==> config.mk <==
export PLATFORM = asap7
export DESIGN_NAME = muldiv_unit_flat
export DESIGN_NICKNAME = d
export VERILOG_FILES = /design/src/rtl/muldiv_if.sv /design/src/rtl/muldiv_unit.sv /design/src/flat_wrapper.sv
export SDC_FILE = /design/constraint.sdc
export NUM_CORES = 1
export LEC_CHECK = 0
export BUFFER_PORTS_ARGS = -buffer_cell BUFx4_ASAP7_75t_R
export CAP_MARGIN = 0
export CORE_ASPECT_RATIO = 2
export CORE_MARGIN = 2.5
export CORE_UTILIZATION = 30
export CORNER = BC
export CTS_CLUSTER_DIAMETER = 25
export DETAILED_ROUTE_END_ITERATION = 10
export GPL_TIMING_DRIVEN = 0
export PLACE_DENSITY_LB_ADDON = 0.1
export SLEW_MARGIN = 5
export SYNTH_ARGS = -nofsm -noshare
export SYNTH_HDL_FRONTEND = slang
export SYNTH_SLANG_ARGS = --single-unit
==> constraint.sdc <==
# times in ps, capacitances in fF
create_clock -name clk -period 550 [get_ports clk]
set_input_delay 27.5 -clock clk [delete_from_list [all_inputs] [get_ports clk]]
set_output_delay 27.5 -clock clk [all_outputs]
set_load 2 [all_outputs]
==> src/rtl/muldiv_if.sv <==
// Request/response bundle for muldiv_unit: operation request, flush,
// direct hi/lo writes, and the busy/done/hi/lo result side.
interface muldiv_if #(
  parameter int size = 32
);
  logic            start;
  logic [1:0]      op;
  logic [size-1:0] a;
  logic [size-1:0] b;
  logic            flush;
  logic            wr_hi;
  logic            wr_lo;
  logic [size-1:0] wr_data;
  logic            busy;
  logic            done;
  logic [size-1:0] hi;
  logic [size-1:0] lo;

  modport master (
    output start, op, a, b, flush, wr_hi, wr_lo, wr_data,
    input  busy, done, hi, lo
  );

  modport slave (
    input  start, op, a, b, flush, wr_hi, wr_lo, wr_data,
    output busy, done, hi, lo
  );
endinterface

==> src/rtl/muldiv_unit.sv <==
// Iterative multiply/divide unit with hi/lo result registers (one bit per cycle).
// Define MULDIV_DIV_EN to compile in the restoring divider; otherwise div ops complete at once with hi/lo unchanged.
module muldiv_unit #(
  parameter int size = 32
) (
  input logic      clk,
  input logic      rst,
  muldiv_if.slave  bus
);
  localparam int CW = (size > 1) ? $clog2(size) : 1;

  typedef enum logic [2:0] {
    IDLE,
    MUL,
`ifdef MULDIV_DIV_EN
    DIV,
`endif
    FIX,
    DONE
  } state_t;

  state_t            state;
  logic [CW-1:0]     cnt;
  logic [2*size-1:0] prod;
  logic [size-1:0]   mcand;
  logic              neg_q;
  logic              busy_flag;
  logic              done_flag;
  logic [size-1:0]   hi_word;
  logic [size-1:0]   lo_word;
`ifdef MULDIV_DIV_EN
  logic              is_div;
  logic              neg_r;
  logic              b_zero;
  logic [size-1:0]   a_keep;
  logic [size:0]     shifted;
  logic [size:0]     trial;
`endif

  logic              sgn_a;
  logic              sgn_b;
  logic [size-1:0]   a_mag;
  logic [size-1:0]   b_mag;
  logic [size-1:0]   p_hi;
  logic [size-1:0]   p_lo;
  logic [size:0]     mul_sum;
  logic              start_acc;

  always_comb begin
    sgn_a     = ~bus.op[0] & bus.a[size-1];
    sgn_b     = ~bus.op[0] & bus.b[size-1];
    a_mag     = sgn_a ? -bus.a : bus.a;
    b_mag     = sgn_b ? -bus.b : bus.b;
    p_hi      = prod[2*size-1:size];
    p_lo      = prod[size-1:0];
    mul_sum   = {1'b0, p_hi} + (p_lo[0] ? {1'b0, mcand} : '0);
    start_acc = bus.start & ~bus.flush & ((state == IDLE) | (state == DONE));
`ifdef MULDIV_DIV_EN
    // Remainder stays below the divisor, so bit size of trial is a clean borrow.
    shifted   = {p_hi, p_lo[size-1]};
    trial     = shifted - {1'b0, mcand};
`endif
  end

  always_ff @(posedge clk) begin
    if (rst) begin
      state     <= IDLE;
      cnt       <= '0;
      prod      <= '0;
      mcand     <= '0;
      neg_q     <= 1'b0;
      busy_flag <= 1'b0;
      done_flag <= 1'b0;
      hi_word   <= '0;
      lo_word   <= '0;
`ifdef MULDIV_DIV_EN
      is_div    <= 1'b0;
      neg_r     <= 1'b0;
      b_zero    <= 1'b0;
      a_keep    <= '0;
`endif
    end else begin
      done_flag <= 1'b0;
      if (bus.flush) begin
        state     <= IDLE;
        busy_flag <= 1'b0;
      end else begin
        case (state)
          IDLE, DONE: begin
            if (start_acc) begin
              prod  <= {{size{1'b0}}, a_mag};
              mcand <= b_mag;
              neg_q <= sgn_a ^ sgn_b;
              cnt   <= CW'(size - 1);
              if (!bus.op[1]) begin
                state     <= MUL;
                busy_flag <= 1'b1;
`ifdef MULDIV_DIV_EN
                is_div    <= 1'b0;
`endif
              end else begin
`ifdef MULDIV_DIV_EN
                state     <= DIV;
                busy_flag <= 1'b1;
                is_div    <= 1'b1;
                neg_r     <= sgn_a;
                b_zero    <= (bus.b == '0);
                a_keep    <= bus.a;
`else
                state     <= DONE;
                done_flag <= 1'b1;
`endif
              end
            end else begin
              state <= IDLE;
            end
          end
          MUL: begin
            prod <= {mul_sum, p_lo[size-1:1]};
            if (cnt == '0) state <= FIX;
            else           cnt   <= cnt - 1'b1;
          end
`ifdef MULDIV_DIV_EN
          DIV: begin
            if (!trial[size]) prod <= {trial[size-1:0], p_lo[size-2:0], 1'b1};
            else              prod <= {shifted[size-1:0], p_lo[size-2:0], 1'b0};
            if (cnt == '0) state <= FIX;
            else           cnt   <= cnt - 1'b1;
          end
`endif
          FIX: begin
`ifdef MULDIV_DIV_EN
            if (is_div) begin
              if (b_zero) begin
                hi_word <= a_keep;
                lo_word <= '1;
              end else begin
                hi_word <= neg_r ? -p_hi : p_hi;
                lo_word <= neg_q ? -p_lo : p_lo;
              end
            end else
`endif
            {hi_word, lo_word} <= neg_q ? -prod : prod;
            state     <= DONE;
            busy_flag <= 1'b0;
            done_flag <= 1'b1;
          end
          default: begin
            state     <= IDLE;
            busy_flag <= 1'b0;
          end
        endcase
      end

      // busy_flag is low in FIX's own cycle only after its edge, so no clash with result load.
      if (!busy_flag && !start_acc) begin
        if (bus.wr_hi) hi_word <= bus.wr_data;
        if (bus.wr_lo) lo_word <= bus.wr_data;
      end
    end
  end

  assign bus.busy = busy_flag;
  assign bus.done = done_flag;
  assign bus.hi   = hi_word;
  assign bus.lo   = lo_word;
endmodule
==> src/flat_wrapper.sv <==
// flat-port wrapper written by rule: the top's interface ports become plain ports
module muldiv_unit_flat 
#(
  parameter int size = 32
)
  (clk, rst, bus_start, bus_op, bus_a, bus_b, bus_flush, bus_wr_hi, bus_wr_lo, bus_wr_data, bus_busy, bus_done, bus_hi, bus_lo);
  muldiv_if #(.size(size)) bus_i ();
  input logic clk;
  input logic rst;
  input wire logic [$bits(bus_i.start)-1:0] bus_start;
  input wire logic [$bits(bus_i.op)-1:0] bus_op;
  input wire logic [$bits(bus_i.a)-1:0] bus_a;
  input wire logic [$bits(bus_i.b)-1:0] bus_b;
  input wire logic [$bits(bus_i.flush)-1:0] bus_flush;
  input wire logic [$bits(bus_i.wr_hi)-1:0] bus_wr_hi;
  input wire logic [$bits(bus_i.wr_lo)-1:0] bus_wr_lo;
  input wire logic [$bits(bus_i.wr_data)-1:0] bus_wr_data;
  output wire logic [$bits(bus_i.busy)-1:0] bus_busy;
  output wire logic [$bits(bus_i.done)-1:0] bus_done;
  output wire logic [$bits(bus_i.hi)-1:0] bus_hi;
  output wire logic [$bits(bus_i.lo)-1:0] bus_lo;
  assign bus_i.start = bus_start;
  assign bus_i.op = bus_op;
  assign bus_i.a = bus_a;
  assign bus_i.b = bus_b;
  assign bus_i.flush = bus_flush;
  assign bus_i.wr_hi = bus_wr_hi;
  assign bus_i.wr_lo = bus_wr_lo;
  assign bus_i.wr_data = bus_wr_data;
  assign bus_busy = bus_i.busy;
  assign bus_done = bus_i.done;
  assign bus_hi = bus_i.hi;
  assign bus_lo = bus_i.lo;
  muldiv_unit #(.size(size)) u_core (.clk(clk), .rst(rst), .bus(bus_i));
endmodule
==> results_dict.tcl, run 1 <==
set metrics [dict create \
    status "completed" \
    worstMarginPinSlew_ps 96.0 \
    relSlewSlack_pct 70.0 \
    hold_viol_final 0 \
    cts_buffers 17 \
    die_area_um2 972 \
    swShare_pct 28.1 \
    drive_gt1_share_pct 51.5 \
    drc 0 \
    max_stage_delay_ps 51 \
    routed_wl_um 7390 \
    placed_area_um2 227 \
    clkTransAtPathRegs_ps 13 \
    slew_violations 0 \
    r2r_slack_ps 29 \
    power.switching_uw 449 \
    path_cells "BUFx2, BUFx2, BUFx2, BUFx2, BUFx3, NOR2x1, FAx1, BUFx3, OR4x1, AND3x1, AO21x1, AO211x2, AOI211x1, OR2x2, AO221x1, XOR2x2, AO32x1" \
    drv_cap 0 \
    ys_async_sr_fraction_pct 0 \
    synth_ff_type "DFFHQNx1" \
    clockRootBuffer "BUFx8" \
    ys_top_cells_by_area "DFFHQNx1, XNOR2x2, OA211x2" \
    ys_seq_elements 170 \
    rows 135 \
    grt_max_degree 17 \
    synth_largest_area_cell "DFFHQNx1" \
    grt_pass1_vias 15100 \
    min_from "bus_b[6]" \
    yosysMostFrequentCell "DFFHQNx1" \
    cp-end-kind "register" \
    first_pass_iters 4 \
    synth_top_area_share_pct 24.6 \
    numPortBuffers 168 \
    p_leak_nw 169 \
    reg2reg_depth 17 \
    setup_tns_ps 0 \
    via_count 16800 \
    avgViaCountPerCell 7.61 \
    fin_cells 2202 \
    intPower_mw 1.15 \
    path_max_fanout 19 \
    whs_ps 0.694 \
    netlist_top_cells_count "DFFHQNx1, XNOR2x2, OA211x2" \
    finalPower_mw 1.60 \
    postSynthAreaPerCell_um2 0.121 \
    chipWidth_um 23.3 \
    wl_per_cell_um 3.35 \
    clk_latency_ps 69 \
    cp_slowest_cell "BUFx2" \
    worstSetupStartpointType "register" \
    hp-class "primary input to register" \
    reg2reg_to "u_core.prod[55]$_SDFFE_PP0P_" \
    clock_skew_ps 10.6 \
    clock_power_share_pct 39.4 \
    combinationalPowerShare_pct 26.5 \
    place_inst 2099 \
    final_net_count 2024 \
    clk_path_buf_depth 2 \
    start_util_pct 30.3 \
    path_class "register to register" \
    core_area_um2 665 \
    rsz0062_at_grt "no" \
    holdPathStages 3 \
    critical_path_required_ps 603 \
    die_y_um 41.7 \
    r2r_start "u_core.prod[0]$_SDFFE_PP0P_" \
    yosysUniqueCellTypes 43 \
    h-tree-depth 4 \
    power_density_nw_per_um2 6670 \
    setup_viol 0 \
    synthCells 1661 \
    pwr-share-seq_pct 34.1 \
    yosysSeqAreaShare_pct 24.6 \
    grt_pass1_wl_um 10200 \
    cts.sinks 170 \
    initialDrtViolationCount 354 \
    place_congestion 0.600 \
    io_pins 170 \
    max_freq_mhz 1920 \
    crit_top_cell "BUFx2" \
    post-route-period-util_pct 94.7 \
    dp_hpwl_um 6170 \
    hold_end "u_core.mcand[6]$_SDFFE_PP0P_" \
    gr-total-overflow 0 \
    ir_drop_mv 3.12 \
    area_delta_synth_final_pct 19.0 \
    cts_tree "done" \
    yosysWarnings 1 \
    period_needed_ps 521 \
    postLayoutCellArea_um2 240 \
    syn-cell-area_um2 202 \
    drtAntennaViolNets 0 \
    crit_arrival_ps 574 \
    grt_usage_pct 8.92 \
    synthesis.nets 1766 \
    diodes 0 \
]
-- logic make-up (layout without fill, tap and decap cells) --
family,Yosys count,count (layout),synth area share [%]
adder cells (fa/ha/maj),14,14,0.947
AND/OR/NAND/NOR,551,551,25.0
flip-flops,170,170,24.6
buffers and inverters,267,538,7.75
XOR/XNOR,186,186,14.8
AO/OA/AOI/OAI,473,473,26.9
-- registers in the layout, indices dropped and copies added, names as in the netlist --
register         cells
u_core.bus.busy      1
u_core.bus.done      1
u_core.bus.hi       32
u_core.bus.lo       32
u_core.cnt           5
u_core.mcand        32
u_core.neg_q         1
u_core.prod         64
u_core.state         2
-- per-layer routing --
| metal | wire length [µm] | part of all wire [%] | GRT usage (%) |
|---|---|---|---|
| M6 | 0 | 0 | 0 |
| M7 | 0 | 0 | 0 |
| M3 | 4410 | 60 | 22.7 |
| M4 | 451 | 6.1 | 2.31 |
| M5 | 169 | 2.3 | 1.84 |
| M2 | 2350 | 32 | 15.3 |
-- worst max-delay path by stage --
stage	from	end	slack [ps]	depth (start not counted)
after floorplan	u_core.prod[0]$_SDFFE_PP0P_	u_core.prod[55]$_SDFFE_PP0P_	106	17
after global placement	u_core.prod[0]$_SDFFE_PP0P_	u_core.prod[55]$_SDFFE_PP0P_	2	17
after detailed placement	u_core.prod[0]$_SDFFE_PP0P_	u_core.prod[55]$_SDFFE_PP0P_	1	17
after CTS	u_core.prod[0]$_SDFFE_PP0P_	u_core.prod[59]$_SDFFE_PP0P_	0.5	17
after global routing	u_core.prod[0]$_SDFFE_PP0P_	u_core.prod[59]$_SDFFE_PP0P_	6	17
final	u_core.prod[0]$_SDFFE_PP0P_	u_core.prod[55]$_SDFFE_PP0P_	29	17
-- cell type report --
class | count | area (µm²)
repair buffers | 240 | 22.4
clock buffers | 28 | 7.79
multi-input cells | 1224 | 136
clock inverters | 4 | 0.365
fillers | 3393 | 425
plain buffers | 131 | 9.67
well taps | 270 | 7.87
inverters | 135 | 5.90
flip-flops and latches | 170 | 49.6
-- through the flow --
stage / util (%) / worst slack (ps)
final: 36.1 / 29.2
after global routing: 36.1 / 6.07
after CTS: 36.1 / 0.466
after detailed placement: 34.1 / 0.971
after global placement: 34.1 / 2.24
after floorplan: - / 106
-- layout by cell type, fill, tap and decap left out, drive strengths merged, types with 3 or more instances in the layout --
| cell type | n |
|---|---|
| BUF | 399 |
| AO221 | 12 |
| OAI21 | 14 |
| OR5 | 6 |
| INV | 139 |
| DFFHQN | 170 |
| AO21 | 111 |
| OA211 | 141 |
| AND3 | 70 |
| OR3 | 110 |
| OR2 | 46 |
| OA22 | 3 |
| AND5 | 10 |
| OAI22 | 14 |
| NAND2 | 80 |
| OA21 | 92 |
| XOR2 | 44 |
| NAND3 | 3 |
| NOR2 | 69 |
| OA31 | 4 |
| AOI211 | 32 |
| AO32 | 27 |
| AND4 | 34 |
| OR4 | 21 |
| MAJ | 13 |
| AOI21 | 15 |
| XNOR2 | 142 |
| NOR3 | 4 |
| AND2 | 98 |
-- repair_timing --
action                     CTS  global route
hold buffers                70             0
gates resized for setup      0             1
setup endpoints to repair    0             7
hold endpoints to repair    69             0
setup buffers                0             2
-- worst max-delay path: cells and delay by family (launching register included) --
family,cells,cell delay [ps]
AO/OA/AOI/OAI,5,116
buffers and inverters,6,203
adder cells (fa/ha/maj),1,18
XOR/XNOR,1,24
flip-flops,1,35
AND/OR/NAND/NOR,4,80
-- power groups by stage --
stage,combinational [mW],clock (mW),sequential (mW)
floorplan,0.299,0,0.552
global placement,0.414,0,0.559
detailed placement,0.414,0,0.559
CTS,0.427,0.634,0.546
global route,0.441,0.648,0.548
finish,0.425,0.631,0.546
Note: power is estimated with default switching activity, not from simulation.
==> run 2, diff against run 1 <==
Clock period 550 ps to 650 ps, I/O delays scaled along.
==> run 2 against run 1 <==
  * Non-clock buffer count down 25
  * Utilization down 0.28 points
  * Sequential power down 15%
  * Register-to-register slack better by 66 ps
  * Clock power down 16%
  * Sequential share of layout area up 0.16 points
  * Cell count down 1.1%
==> results_dict.tcl, run 2 (same netlist as run 1, synthesis figures left out) <==
set metrics [dict create \
    status "completed" \
    place_congestion 0.600 \
    finalPower_mw 1.35 \
    h-tree-depth 4 \
    postLayoutCellArea_um2 238 \
    layout.cells.most_common "BUFx2" \
    area_delta_synth_final_pct 18.1 \
    start_util_pct 30.3 \
    clock_skew_ps 10.4 \
    numPortBuffers 168 \
    final_net_count 1999 \
    cts_buffers 17 \
    path_class "register to register" \
    routed-wl-m4_um 456 \
    wl_per_cell_um 3.39 \
    diodes 0 \
    critical_path_required_ps 702 \
    dp_hpwl_um 6170 \
    cp-end-kind "register" \
    layout_common_cells "BUFx2, DFFHQNx1, BUFx4" \
    hold_viol_final 0 \
    post-place-ws_ps 101 \
    grt_usage_pct 8.90 \
    routed_wl_um 7390 \
    first_pass_iters 4 \
    clk_latency_ps 68 \
    pwr-share-seq_pct 34.2 \
    max_stage_delay_ps 41 \
    ctsResizeCount 0 \
    io_pins 170 \
    largest_reg_flops 64 \
    initialDrtViolationCount 330 \
    wl_m2_um 2340 \
    swShare_pct 28.1 \
    critPathTopFamily "buffers and inverters" \
    cp_slowest_cell "FAx1" \
    drtAntennaViolNets 0 \
    drive_gt1_share_pct 50.9 \
    die_area_um2 972 \
    rsz0062_at_grt "no" \
    path_max_fanout 10 \
    drc 0 \
    routed-wl-m3_um 4420 \
    post-route-period-util_pct 85.3 \
    clockRootBuffer "BUFx8" \
    clkTransAtPathRegs_ps 12 \
    setup_viol 0 \
    setup_ws_ps 95.6 \
    crit_arrival_ps 606 \
    cts.sinks 170 \
    rows 135 \
    grt_pass1_wl_um 10200 \
    clk_path_buf_depth 2 \
    hp-class "primary input to register" \
    crit_top_cell "BUFx2" \
    avgViaCountPerCell 7.62 \
    via_count 16600 \
    fin_util_pct 35.8 \
    max_freq_mhz 1800 \
    chipWidth_um 23.3 \
    clock_power_share_pct 39.4 \
    drv_cap 0 \
    cts_tree "done" \
    combinationalPowerShare_pct 26.4 \
    grt_max_degree 17 \
    slew_violations 0 \
    crit_buf_inv 6 \
    path_cells "BUFx2, BUFx2, BUFx2, BUFx2, BUFx2, BUFx2, NOR2x1, FAx1, OR4x1, AND3x1, AO21x1, AO211x2, AOI211x1, OR2x2, AO221x1, XOR2x2, AO32x1" \
    period_needed_ps 554 \
    grt_pass1_vias 14900 \
    ir_drop_mv 2.64 \
    power.switching_uw 380 \
    largest_register "u_core.prod" \
    setup_tns_ps 0 \
    worstSetupStartpointType "register" \
    p_leak_nw 167 \
    placed_area_um2 227 \
    relSlewSlack_pct 71.6 \
    core_area_um2 665 \
    die_y_um 41.7 \
    gr-total-overflow 0 \
    intPower_uw 970 \
    power_density_nw_per_um2 5670 \
    worstMarginPinSlew_ps 90.9 \
]
## run 2: cell type report
class / count / area [µm²]
Sequential cell: 170 / 49.6
Buffer: 132 / 9.72
Clock inverter: 4 / 0.365
Tap cell: 270 / 7.87
Clock buffer: 28 / 7.79
Inverter: 135 / 5.90
Multi-Input combinational cell: 1224 / 136
Fill cell: 3375 / 427
Timing Repair Buffer: 214 / 20.5
## run 2: power groups by stage
stage	clock network (mW)	logic, mW	registers (mW)
2_1_floorplan	0	0.253	0.467
3_3_place_gp	0	0.350	0.473
3_5_place_dp	0	0.351	0.473
4_1_cts	0.536	0.358	0.462
5_1_grt	0.549	0.370	0.463
6_report	0.532	0.357	0.462
## run 2: timing repair
item / in CTS / in global routing
setup endpoints to repair: 0 / 0
hold endpoints to repair: 50 / 0
hold buffers: 46 / 0
setup buffers: 0 / 0
## run 2: final timing paths
check                                            startpoint                      endpoint  slack, ps  cells after the start
worst max-delay path            u_core.prod[0]$_SDFFE_PP0P_  u_core.prod[55]$_SDFFE_PP0P_         96                     17
worst min-delay path                               bus_b[0]  u_core.mcand[0]$_SDFFE_PP0P_          4                      3
worst max register to register  u_core.prod[0]$_SDFFE_PP0P_  u_core.prod[55]$_SDFFE_PP0P_         96                     17
worst min register to register   u_core.cnt[4]$_SDFFE_PP0P_    u_core.cnt[4]$_SDFFE_PP0P_         47                      2
## run 2: worst reg2reg max path, delay by kind of cell, from the launching register on
| kind | cells | stage delay (ps) |
|---|---|---|
| fa+ha+maj | 1 | 41 |
| flops | 1 | 35 |
| compound gates | 5 | 118 |
| xor+xnor | 1 | 24 |
| simple gates | 4 | 93 |
| buf+inv | 6 | 231 |
## run 2: per-stage QoR
step / hold WS, ps / instances
global placement: 44.7 / 2099
finish: 4.25 / 2177
CTS: 0.785 / 2177
floorplan: 36.1 / 1661
detailed placement: 45.8 / 2099
global route: 2.55 / 2177
## run 2: per-layer routing
layer,share of wire (%),vias up,GRT usage [%]
M1,-,6306,-
M2,32,9462,15.2
M3,60,716,22.7
M4,6.2,97,2.31
M5,2.2,0,1.79
M6,0,0,0
M7,0,-,0
==> run 3, diff against run 2 <==
Settings changed: BUFFER_PORTS_ARGS -buffer_cell BUFx4_ASAP7_75t_R to -buffer_cell BUFx2_ASAP7_75t_R.
==> run 3 against run 2 <==
  * Clock power shrank 6.8%
  * Largest power group unchanged
  * Combinational power shrank 4%
  * Highest routed layer is now M7
  * Cell count grew 0.83%
==> results_dict.tcl, run 3 (same netlist as run 1, synthesis figures left out) <==
set metrics [dict create \
    dp_hpwl_um 6190 \
    cp-end-kind "register" \
    cts.sinks 170 \
    drive_gt1_share_pct 51.3 \
    gr-total-overflow 0 \
    period_needed_ps 545 \
    reg2reg_depth 17 \
    hold_viol_final 0 \
    grt_pass1_vias 15000 \
    layout.cells.most_common "BUFx2" \
    crit_top_cell "BUFx2" \
    post-route-period-util_pct 83.8 \
    r2r_start "u_core.prod[0]$_SDFFE_PP0P_" \
    initialDrtViolationCount 267 \
    power_density_nw_per_um2 5560 \
    largest_reg_flops 64 \
    io_pins 170 \
    grt_pass1_wl_um 10200 \
    holdPathStages 4 \
    reg2reg_to "u_core.prod[59]$_SDFFE_PP0P_" \
    path_max_fanout 10 \
    start_util_pct 30.3 \
    drv_cap 0 \
    largest_register "u_core.prod" \
    fillers 3389 \
    ir_drop_mv 2.37 \
    critical_path_required_ps 699 \
    routed_wl_um 7360 \
    die_y_um 41.7 \
    die_area_um2 972 \
    critPathTopFamily "buffers and inverters" \
    relSlewSlack_pct 71.9 \
    cts_tree "done" \
    setup_viol 0 \
    max_freq_mhz 1840 \
    drc 0 \
    core_area_um2 665 \
    worstMarginPinSlew_ps 90.0 \
    clockRootBuffer "BUFx8" \
    cts_buffers 17 \
    p_leak_nw 162 \
    clk_latency_ps 66 \
    crit_buf_inv 6 \
    diodes 0 \
    path_class "register to register" \
    first_pass_iters 4 \
    cp_slowest_cell "BUFx2" \
    grt_usage_pct 8.89 \
    drtAntennaViolNets 0 \
    area_delta_synth_final_pct 16.0 \
    rows 135 \
    crit_arrival_ps 594 \
    hold_end "u_core.state[0]$_SDFFE_PP0P_" \
    h-tree-depth 4 \
    r2r_slack_ps 105 \
    avgViaCountPerCell 7.46 \
    clock_skew_ps 9.13 \
    via_count 16400 \
    layout_common_cells "BUFx2, DFFHQNx1, XNOR2x2" \
    final_net_count 2017 \
    finalPower_mw 1.30 \
    setup_tns_ps 0 \
    max_stage_delay_ps 39 \
    place_congestion 0.600 \
    wl_per_cell_um 3.35 \
    status "completed" \
    numPortBuffers 168 \
    rsz0062_at_grt "no" \
    grt_max_degree 17 \
    slew_violations 0 \
    hp-class "primary input to register" \
    chipWidth_um 23.3 \
    worstSetupStartpointType "register" \
    min_from "rst" \
    clk_path_buf_depth 2 \
    clkTransAtPathRegs_ps 12 \
    path_cells "BUFx2, BUFx2, BUFx2, BUFx2, BUFx2, BUFx2, NOR2x1, FAx1, OR4x1, AND3x1, AO21x1, AO211x2, AOI211x1, OA211x2, OR3x1, XNOR2x2, OAI22x1" \
]
==> run 3: cell count changes in the layout (fill, tap and decap cells not counted) <==
cell / previous run / this run
BUFx2: 175 / 363
BUFx4: 168 / 0
BUFx4f: 8 / 5
BUFx24: 3 / 1
BUFx12: 2 / 3
INVx3: 2 / 3
INVx6: 1 / 2
==> run 3: worst max path at each step <==
stage | startpoint | endpoint | slack [ps] | cells past startpoint
5_1_grt | u_core.prod[0]$_SDFFE_PP0P_ | u_core.prod[59]$_SDFFE_PP0P_ | 92 | 17
3_3_place_gp | u_core.prod[0]$_SDFFE_PP0P_ | u_core.prod[55]$_SDFFE_PP0P_ | 102 | 17
3_5_place_dp | u_core.prod[0]$_SDFFE_PP0P_ | u_core.prod[55]$_SDFFE_PP0P_ | 103 | 17
2_1_floorplan | u_core.prod[0]$_SDFFE_PP0P_ | u_core.prod[55]$_SDFFE_PP0P_ | 206 | 17
6_report | u_core.prod[0]$_SDFFE_PP0P_ | u_core.prod[59]$_SDFFE_PP0P_ | 105 | 17
4_1_cts | u_core.prod[0]$_SDFFE_PP0P_ | u_core.prod[59]$_SDFFE_PP0P_ | 103 | 17
==> run 3: metal layers <==
| layer | wire length [µm] | GRT usage (%) |
|---|---|---|
| M2 | 2360 | 15.2 |
| M3 | 4300 | 22.1 |
| M4 | 428 | 2.26 |
| M5 | 272 | 2.60 |
| M6 | 0 | 0 |
| M7 | 1 | 0 |
==> run 3: layout make-up <==
class                           instances  area [µm²]  area share (%)
Multi-Input combinational cell       1224         136            58.3
Sequential cell                       170        49.6            21.2
Timing Repair Buffer                  232        16.9            7.23
Buffer                                132        9.72            4.16
Tap cell                              270        7.87            3.37
Clock buffer                           26        6.94            2.97
Inverter                              135        5.90            2.52
Clock inverter                          6       0.554           0.237
==> run 3: power breakdown <==
group / switching [mW] / leakage [nW] / internal, mW
Combinational: 0.164 / 127 / 0.177
Sequential: 0.0279 / 27.6 / 0.434
Clock: 0.187 / 7.28 / 0.309
Total: 0.379 / 162 / 0.920
==> run 3: what timing repair did <==
item	in CTS	in global routing
endpoints found under the setup margin	0	0
setup buffers	0	0
hold endpoints to repair	66	0
hold buffers	64	0
gates resized for setup	0	0
==> run 3: per-stage QoR <==
step | utilization (%) | instances | instance area (µm²) | worst slack, ps | hold slack, ps
detailed placement | 33.3 | 2099 | 222 | 103 | 45.6
CTS | 35.2 | 2195 | 234 | 103 | 0.0990
finish | 35.2 | 2195 | 234 | 105 | 3.44
global placement | 33.3 | 2099 | 222 | 102 | 44.8
global route | 35.2 | 2195 | 234 | 91.7 | 1.16
floorplan | - | 1661 | 202 | 206 | 36.1
==> run 3: tightest hold or removal path, stage by stage <==
cell,delay [ps]
BUFx4f,15
OR3x1,13
BUFx2,12
INVx1,4
